File: src/rtl/msp430_regfile_if.sv
// Control-unit and RAM-side signals of the MSP430 register-file datapath.
// master: control unit / RAM model side; slave: msp430_regfile.
interface msp430_regfile_if;
    logic        bytemode;
    logic [1:0]  As;
    logic [3:0]  regno;
    logic        reg_store;
    logic        reg_inc;
    logic        ram_store;
    logic        ram_read;
    logic        s_store;
    logic        s_read;
    logic [15:0] data_out;
    logic [15:0] mem_addr;
    logic        mem_re;
    logic        mem_we;
    logic [15:0] mem_wdata;
    logic [15:0] mem_rdata;

    modport master (
        output bytemode, As, regno, reg_store, reg_inc, ram_store, ram_read,
               s_store, s_read, mem_rdata,
        input  data_out, mem_addr, mem_re, mem_we, mem_wdata
    );

    modport slave (
        input  bytemode, As, regno, reg_store, reg_inc, ram_store, ram_read,
               s_store, s_read, mem_rdata,
        output data_out, mem_addr, mem_re, mem_we, mem_wdata
    );
endinterface

File: src/rtl/msp430_regfile.sv
// MSP430 datapath: 16x16 register file, MAR, S register, constant generator and RAM port.
// Optional MSP430_RF_DBG_EN adds a combinational register peek port (dbg_regno/dbg_data).
module msp430_regfile #(
    parameter logic [15:0] RESET_PC = 16'h0000
) (
    input  logic            clk,
    input  logic            arst,
`ifdef MSP430_RF_DBG_EN
    input  logic [3:0]      dbg_regno,
    output logic [15:0]     dbg_data,
`endif
    msp430_regfile_if.slave bus
);
    logic [15:0] r_regs [16];
    logic [15:0] r_mar;
    logic [15:0] r_s;
    logic        r_rd_pend;

    logic [15:0] w_rval;
    logic [15:0] w_op;
    logic [15:0] w_s_op;
    logic [15:0] w_s_mem;
    logic [15:0] w_mar_next;
    logic [15:0] w_idx_base;
    logic [15:0] w_wb_val;
    logic [15:0] w_inc_step;
    logic [15:0] w_inc_val;
    logic        w_is_cg;
    logic        w_ld_ptr;
    logic        w_ld_idx;
    logic        w_ld_mar;
    logic        w_rd_req;
    logic        w_wb_en;
    logic        w_inc_en;

    assign w_rval = r_regs[bus.regno];

    // R3 is a pure constant source; R2 supplies constants for As 2/3 and base 0 for absolute.
    always_comb begin
        w_op = w_rval;
        if (bus.regno == 4'd3) begin
            case (bus.As)
                2'd0:    w_op = 16'h0000;
                2'd1:    w_op = 16'h0001;
                2'd2:    w_op = 16'h0002;
                default: w_op = 16'hFFFF;
            endcase
        end else if (bus.regno == 4'd2) begin
            case (bus.As)
                2'd1:    w_op = 16'h0000;
                2'd2:    w_op = 16'h0004;
                2'd3:    w_op = 16'h0008;
                default: w_op = w_rval;
            endcase
        end
    end

    assign w_s_op  = bus.bytemode ? {8'h00, w_op[7:0]} : w_op;
    assign w_s_mem = bus.bytemode ? {8'h00, bus.mem_rdata[7:0]} : bus.mem_rdata;

    assign w_is_cg    = (bus.regno == 4'd3) || (bus.regno == 4'd2);
    assign w_ld_ptr   = bus.reg_inc || (bus.As[1] && !w_is_cg);
    assign w_ld_idx   = bus.ram_read && (bus.As == 2'd1) && (bus.regno != 4'd3);
    assign w_ld_mar   = w_ld_ptr || w_ld_idx;
    assign w_idx_base = (bus.regno == 4'd2) ? 16'h0000 : w_rval;

    always_comb begin
        w_mar_next = r_mar;
        if (w_ld_ptr)
            w_mar_next = w_rval;
        else if (w_ld_idx)
            w_mar_next = w_idx_base + bus.mem_rdata;
    end

    // A read blocked by a same-cycle RAM write is re-issued from the updated MAR next cycle.
    assign w_rd_req = w_ld_mar || r_rd_pend;

    assign w_wb_en = bus.reg_store && bus.s_read && !bus.As[0] && (bus.regno != 4'd3);
    always_comb begin
        w_wb_val = bus.bytemode ? {8'h00, r_s[7:0]} : r_s;
        if (bus.regno <= 4'd1)
            w_wb_val[0] = 1'b0;
    end

    assign w_inc_en   = bus.reg_inc && (bus.regno != 4'd3) && !w_wb_en;
    assign w_inc_step = (bus.bytemode && (bus.regno > 4'd1)) ? 16'h0001 : 16'h0002;
    assign w_inc_val  = w_rval + w_inc_step;

    always_ff @(posedge clk or posedge arst) begin
        if (arst) begin
            for (int i = 0; i < 16; i++)
                r_regs[i] <= (i == 0) ? RESET_PC : 16'h0000;
            r_mar     <= 16'h0000;
            r_s       <= 16'h0000;
            r_rd_pend <= 1'b0;
        end else begin
            if (w_wb_en)
                r_regs[bus.regno] <= w_wb_val;
            else if (w_inc_en)
                r_regs[bus.regno] <= w_inc_val;
            if (w_ld_mar)
                r_mar <= w_mar_next;
            r_rd_pend <= w_rd_req && bus.ram_store;
            if (bus.s_store) begin
                if (!bus.ram_read)
                    r_s <= w_s_op;
                else if (bus.As != 2'd1)
                    r_s <= w_s_mem;
            end
        end
    end

    // Outputs are forced quiet while arst is high so nothing reaches the RAM during reset.
    assign bus.mem_re    = !arst && w_rd_req && !bus.ram_store;
    assign bus.mem_we    = !arst && bus.ram_store;
    assign bus.mem_addr  = arst ? 16'h0000 :
                           (w_ld_mar && !bus.ram_store) ? w_mar_next : r_mar;
    assign bus.mem_wdata = arst ? 16'h0000 :
                           bus.bytemode ? {r_s[7:0], r_s[7:0]} : r_s;
    assign bus.data_out  = (!arst && bus.ram_read) ? bus.mem_rdata : 16'h0000;

`ifdef MSP430_RF_DBG_EN
    assign dbg_data = (dbg_regno == 4'd3) ? 16'h0000 : r_regs[dbg_regno];
`endif
endmodule

File: src/flat_wrapper.sv
// flat-port wrapper written by rule: the top's interface ports become plain ports
module msp430_regfile_flat 
#(
    parameter logic [15:0] RESET_PC = 16'h0000
)
  (clk, arst, bus_bytemode, bus_As, bus_regno, bus_reg_store, bus_reg_inc, bus_ram_store, bus_ram_read, bus_s_store, bus_s_read, bus_mem_rdata, bus_data_out, bus_mem_addr, bus_mem_re, bus_mem_we, bus_mem_wdata);
  msp430_regfile_if bus_i ();
  input  logic clk;
  input  logic arst;
  input wire logic [$bits(bus_i.bytemode)-1:0] bus_bytemode;
  input wire logic [$bits(bus_i.As)-1:0] bus_As;
  input wire logic [$bits(bus_i.regno)-1:0] bus_regno;
  input wire logic [$bits(bus_i.reg_store)-1:0] bus_reg_store;
  input wire logic [$bits(bus_i.reg_inc)-1:0] bus_reg_inc;
  input wire logic [$bits(bus_i.ram_store)-1:0] bus_ram_store;
  input wire logic [$bits(bus_i.ram_read)-1:0] bus_ram_read;
  input wire logic [$bits(bus_i.s_store)-1:0] bus_s_store;
  input wire logic [$bits(bus_i.s_read)-1:0] bus_s_read;
  input wire logic [$bits(bus_i.mem_rdata)-1:0] bus_mem_rdata;
  output wire logic [$bits(bus_i.data_out)-1:0] bus_data_out;
  output wire logic [$bits(bus_i.mem_addr)-1:0] bus_mem_addr;
  output wire logic [$bits(bus_i.mem_re)-1:0] bus_mem_re;
  output wire logic [$bits(bus_i.mem_we)-1:0] bus_mem_we;
  output wire logic [$bits(bus_i.mem_wdata)-1:0] bus_mem_wdata;
  assign bus_i.bytemode = bus_bytemode;
  assign bus_i.As = bus_As;
  assign bus_i.regno = bus_regno;
  assign bus_i.reg_store = bus_reg_store;
  assign bus_i.reg_inc = bus_reg_inc;
  assign bus_i.ram_store = bus_ram_store;
  assign bus_i.ram_read = bus_ram_read;
  assign bus_i.s_store = bus_s_store;
  assign bus_i.s_read = bus_s_read;
  assign bus_i.mem_rdata = bus_mem_rdata;
  assign bus_data_out = bus_i.data_out;
  assign bus_mem_addr = bus_i.mem_addr;
  assign bus_mem_re = bus_i.mem_re;
  assign bus_mem_we = bus_i.mem_we;
  assign bus_mem_wdata = bus_i.mem_wdata;
  msp430_regfile #(.RESET_PC(RESET_PC)) u_core (.clk(clk), .arst(arst), .bus(bus_i));
endmodule
File: config.mk
export PLATFORM = ihp-sg13g2
export DESIGN_NAME = msp430_regfile_flat
export DESIGN_NICKNAME = d
export VERILOG_FILES = /design/src/rtl/msp430_regfile_if.sv /design/src/rtl/msp430_regfile.sv /design/src/flat_wrapper.sv
export SDC_FILE = /design/constraint.sdc
export NUM_CORES = 1
export LEC_CHECK = 0
export ABC_CLOCK_PERIOD_IN_PS = 5100
export BUFFER_PORTS_ARGS = -buffer_cell sg13g2_buf_2
export CAP_MARGIN = 40
export CELL_PAD_IN_SITES_DETAIL_PLACEMENT = 1
export CELL_PAD_IN_SITES_GLOBAL_PLACEMENT = 1
export CORE_ASPECT_RATIO = 0.5
export CORE_MARGIN = 24
export CORE_UTILIZATION = 40
export CTS_BUF_LIST = sg13g2_buf_4
export CTS_CLUSTER_SIZE = 8
export DETAILED_ROUTE_END_ITERATION = 16
export GPL_TIMING_DRIVEN = 0
export PLACE_DENSITY_LB_ADDON = 0.3
export SETUP_SLACK_MARGIN = 0.3
export SKIP_LAST_GASP = 1
export SLEW_MARGIN = 20
export SYNTH_ARGS = -nofsm -noshare
export SYNTH_HDL_FRONTEND = slang
export SYNTH_SLANG_ARGS = --single-unit
File: constraint.sdc
create_clock -name clk -period 5.1 [get_ports clk]
set_clock_uncertainty 0.05 [all_clocks]
set_input_delay 0.51 -clock clk [delete_from_list [all_inputs] [get_ports clk]]
set_output_delay 0.51 -clock clk [all_outputs]
set_load 0.05 [all_outputs]
* Word-level counts from Yosys, hierarchy flattened
Cells that the tools add are included.
W data, S select, Z words.
** Storage, ports and cells
- Output and inout port bits :: 50
- Register bits after elaboration :: 289
- Input port bits :: 31
- Logic and storage cells :: 90
** Operators by class
- Reduce and logical (&&, ||, !) cells :: 28
- Muxes and demuxes :: 28
- Equal/unequal tests :: 8
- Bitwise operators :: 1
- $lt $le $gt $ge :: 4
- $add $sub $neg :: 2
** Operator list (number)
- $bwmux W256 :: 2
- $mux W256 :: 2
- $mux W16 :: 18
- $pmux W16 S3 :: 2
- $bmux W16 S4 :: 1
- $demux W16 S4 :: 1
- $add A16 B16 Y16 :: 2
- $logic_and A1 B1 Y1 :: 16
- $eq A4 B2 Y1 const B :: 2
- $ge A5 B5 Y1 const B :: 1
- $logic_not A1 Y1 :: 5
- $lt A5 B1 Y1 const B :: 1
- $not A4 Y5 :: 1
- $eq A2 B2 Y1 const B :: 2
- $gt A4 B1 Y1 const B :: 1
- $le A4 B1 Y1 const B :: 1
- $logic_or A1 B1 Y1 :: 4
- $ne A2 B1 Y1 const B :: 2
- $ne A4 B2 Y1 const B :: 1
- $eq A2 B1 Y1 const B :: 1
- $logic_not A2 Y1 :: 1
- $mux W2 :: 1
- $reduce_and A2 Y1 :: 1
- $reduce_bool A2 Y1 :: 1
- $mux W1 :: 1

* Depth between registers and ports, before layout
- Depth in word-level cells :: 10
- Gate-level depth with buffers :: 24
- Mapped depth without buffers :: 15

* Worst setup path before layout
Ideal clock, no wire load.
- Path type :: input to output
- From :: input arst
- To :: output bus_mem_addr[15]
- Data arrival time :: 5.358 ns
- Stages :: 4
- Setup slack :: -0.818 ns
- Path through :: buf_1 > inv_1 > o21ai_1 > a221oi_1
** Between the ends
- Cells in the longest elaborated chain, start to end :: 1
** Ends and longest elaborated chain
- start, declared :: line flat_wrapper.sv:9 : input logic arst;
- $mux W16 :: line msp430_regfile.sv:116 : assign bus.mem_addr = arst ? 16'h0000 :
- end, declared :: line flat_wrapper.sv:21 : output wire logic [$bits(bus_i.mem_addr)-1:0] bus_mem_addr;
No other way between the ends.

* Final worst setup path
- From :: input bus_regno[0]
- To :: output bus_mem_addr[15]
** Between the ends
- Cells in the longest elaborated chain, start to end :: 10
- Elaborated cells on any way between the ends :: 20
- Those cells by class :: add/sub: 1; eq/ne: 3; mux: 8; bitwise: 1; reduce/logical: 7
** Ends and longest elaborated chain
- start, declared :: line flat_wrapper.sv:12 : input wire logic [$bits(bus_i.regno)-1:0] bus_regno;
- $not A4 Y5 (implied by the code) :: line msp430_regfile.sv:36 : assign w_rval = r_regs[bus.regno];
- $bmux W16 S4 :: line msp430_regfile.sv:36
- $mux W16 (implied by the code) (2 in a row) :: line msp430_regfile.sv:36
- $mux W16 :: line msp430_regfile.sv:65 : assign w_idx_base = (bus.regno == 4'd2) ? 16'h0000 : w_rval;
- $add A16 B16 Y16 :: line msp430_regfile.sv:72 : w_mar_next = w_idx_base + bus.mem_rdata;
- $mux W16 :: line msp430_regfile.sv:71 : else if (w_ld_idx)
- $mux W16 :: line msp430_regfile.sv:69 : if (w_ld_ptr)
- $mux W16 (*) :: line msp430_regfile.sv:117 : (w_ld_mar && !bus.ram_store) ? w_mar_next : r_mar;
- $mux W16 (*) :: line msp430_regfile.sv:116
Mark *: on every way between the ends. The rest lies on a longest branch, timed or not. The select of a mux whose other input is x is not followed.

==> results.yml <==
outcome:
  status: "complete, no violations"
power_and_ir_drop:
  ir_drop_uv: 3360
  total_power_mw: 5.85
  power_density_nw_per_um2: 186
  leakage_nw: 2380
timing:
  fanout_violations: 0
  fin_crit_sh_pct: 91.0
  rsz0062_at_grt: "true"
  fin_crit_ns: 4.64
  max_slew_margin_pct: 84.0
  setup_slack_ns: 0.461
  slew_violations: 0
  fmax_mhz: 216
  hold_violations: 0
  tightest_slew_ns: 0.400
  finalSetupViolations: 0
placed_design:
  place.gp.congestion: 0.467
  io_buffers: 63
  pre_cts_ws_ns: -1.07
  dp_hpwl_um: 64100
synthesis:
  postSynthCellCount: 1666
  synth-simple-area-share_pct: 16.5
  synthDistinctLibCells: 39
  synth-compound-area-share_pct: 13.9
  synthMuxAreaShare_pct: 13.1
  syn_avg_cell_area_sq_um: 17.0
  synth_top_flop_cell: "dfrbpq_1"
  synth_top_cell_by_area: "dfrbpq_1"
  synth_comb_area_leader: "simple AND/OR/NAND/NOR gates"
  synth_most_common_cell: "dfrbpq_1"
  ys_seq_area_share_pct: 47.3
  synthTopCellsByArea: "dfrbpq_1, mux2_1, o21ai_1"
  ys_ff_latch: 273
  synth-xor-area-share_pct: 1.39
  synthesis.area_sq_um: 28300
  yosys.area.top_type_share_pct: 47.3
  yosysWarnings: 1
  synthTopCellsByCount: "dfrbpq_1, nand2_1, o21ai_1"
  syn_nets: 1697
detailed_routing:
  drc: 0
  wl_per_cell_um: 39.7
  postRouteAntennaNets: 0
  drtIter0Drc: 833
  routed_wl_um: 79400
  first_pass_iters: 5
  num_vias: 13697
  viasPerCell: 6.86
setup_path:
  crit_path_end_kind: "primary output"
  r2r-end: "u_core.r_regs[255]$_DFFE_PP0P_"
  r2r_start: "u_core.r_regs[81]$_DFFE_PP0P_"
  critPathMaxFanout: 8
  reg2reg_slack_ns: 1.85
  cp-start-kind: "input port"
  cp-startpoint: "bus_regno[0]"
  path_class: "input port to primary output"
  crit_arrival_ns: 4.08
  reg2regPathDepth: 20
  cp-endpoint: "bus_mem_addr[15]"
  critPathRequiredTime_ns: 4.54
die:
  dieHeight_um: 236
  start_util_pct: 40.6
  num_rows: 49
  tap-cell-count: 0
  coreArea_sq_um: 69600
  die_x_um: 424
  dieArea_sq_um: 100000
  io_pins: 81
cells_and_area:
  drive_gt1_share_pct: 11.5
  finalNetCount: 2000
  num-fill-cells: 4716
  area_delta_synth_final_pct: 11.0
  final-seq-area_sq_um: 13400
  fin_util_pct: 45.1
  diodes: 0
  multi_input_area_sq_um: 12700
cts:
  h-tree-depth: 3
  tritoncts: "built"
  cts_root_buffer: "buf_4"
  cts_hold_buf: 0
  cts.sinks: 273
  clk_latency_ns: 0.43
  cts.reportedPaths.clkPinSlew_ns: 0.05
  cts_inserted_buffers: 54
  cts_buffer_depth: 3
hold_path:
  worstHoldStart: "u_core.r_regs[248]$_DFFE_PP0P_"
  min_path_type: "flop to flop"
global_route:
  gr-total-overflow: 0
  grt_pass1_wl_um: 115000
  antenna_found_initial: 0
  grt_pass1_vias: 14391
  track_usage_pct: 10.2
  grt_max_degree: 9
job:
  cap_viol_max_count: 0
[timing repair]
action | 4_1_cts | 5_1_grt
resized for setup | 27 | 18
endpoints found under the hold margin | 0 | 0
setup endpoints to repair | 84 | 13
setup buffers | 2 | 11
pin swaps | 4 | 13
[sequential cells by signal (all words and copies together), names as in the netlist]
signal            cells
u_core.r_mar         16
u_core.r_s           16
u_core.r_regs       240
u_core.r_rd_pend      1
[worst min-delay path by stage]
stage	to	slack [ns]	cells past startpoint
finish	u_core.r_regs[248]$_DFFE_PP0P_	0.24	2
global route	u_core.r_regs[99]$_DFFE_PP0P_	0.25	2
CTS	u_core.r_regs[63]$_DFFE_PP0P_	0.24	2
detailed placement	u_core.r_regs[179]$_DFFE_PP0P_	0.23	2
global placement	u_core.r_regs[43]$_DFFE_PP0P_	0.22	2
floorplan	u_core.r_regs[239]$_DFFE_PP0P_	0.21	2
[layer usage]
layer,global-route usage [%],vias to the layer above,routed length (um)
Metal1,-,6615,-
Metal2,23.3,6798,38700
Metal3,17.9,280,38700
Metal4,0.170,4,1960
Metal5,0,-,33
[cells by family (layout without fill, tap and decap cells)]
group	after synthesis	after routing
compound gates	406	406
xor+xnor	27	27
buf+inv	238	569
flops	273	273
mux	162	162
simple gates	560	560
[critical path, stage by stage]
cell      delay, ns
buf_8          0.07
buf_16         0.07
buf_4          0.14
buf_16         0.10
buf_8          0.11
buf_16         0.09
buf_4          0.14
buf_8          0.11
buf_4          0.15
mux4_1         0.33
a22oi_1        0.12
buf_1          0.16
a21o_1         0.14
buf_1          0.11
nand2_1        0.11
nor2_2         0.13
a21oi_1        0.09
o21ai_1        0.19
buf_2          0.15
o21ai_1        0.06
nand4_1        0.08
a21oi_2        0.11
buf_1          0.10
nand2_1        0.05
nand4_1        0.16
xnor2_1        0.13
a221oi_1       0.17
buf_4          0.17
[report_power, final]
group / switching [mW] / total, mW / internal, mW
Clock: 0.564 / 0.998 / 0.433
Combinational: 0.691 / 1.19 / 0.504
Sequential: 0.162 / 3.66 / 3.49
Total: 1.42 / 5.85 / 4.43
[area by class of cell]
cell class	instances	area share, %
buffer	202	6.56
clock buffer	57	2.64
clock inverter	27	0.543
inverter	36	0.642
multi-input combinational	1155	40.4
sequential	273	42.6
timing repair buffer	247	6.59
[stage by stage]
stage	cell area [sq um]	setup TNS, ns	cells	hold WS, ns
CTS	31200	0	1986	0.239
global route	31400	0	1997	0.250
floorplan	28300	0	1666	0.211
global placement	28900	0	1729	0.220
detailed placement	30100	-33.63	1900	0.226
finish	31400	0	1997	0.238
[layout by cell type (no fill, tap or decap), drive strengths merged]
master / count
a21o: 27
a21oi: 102
a221oi: 15
a22oi: 22
and2: 43
and3: 6
and4: 2
buf: 506
dfrbpq: 273
inv: 63
mux2: 124
mux4: 38
nand2: 260
nand2b: 25
nand3: 28
nand3b: 7
nand4: 11
nor2: 88
nor2b: 35
nor3: 22
nor4: 15
o21ai: 240
or2: 14
or3: 1
or4: 3
xnor2: 22
xor2: 5
Power figures use the tool's default switching activity.
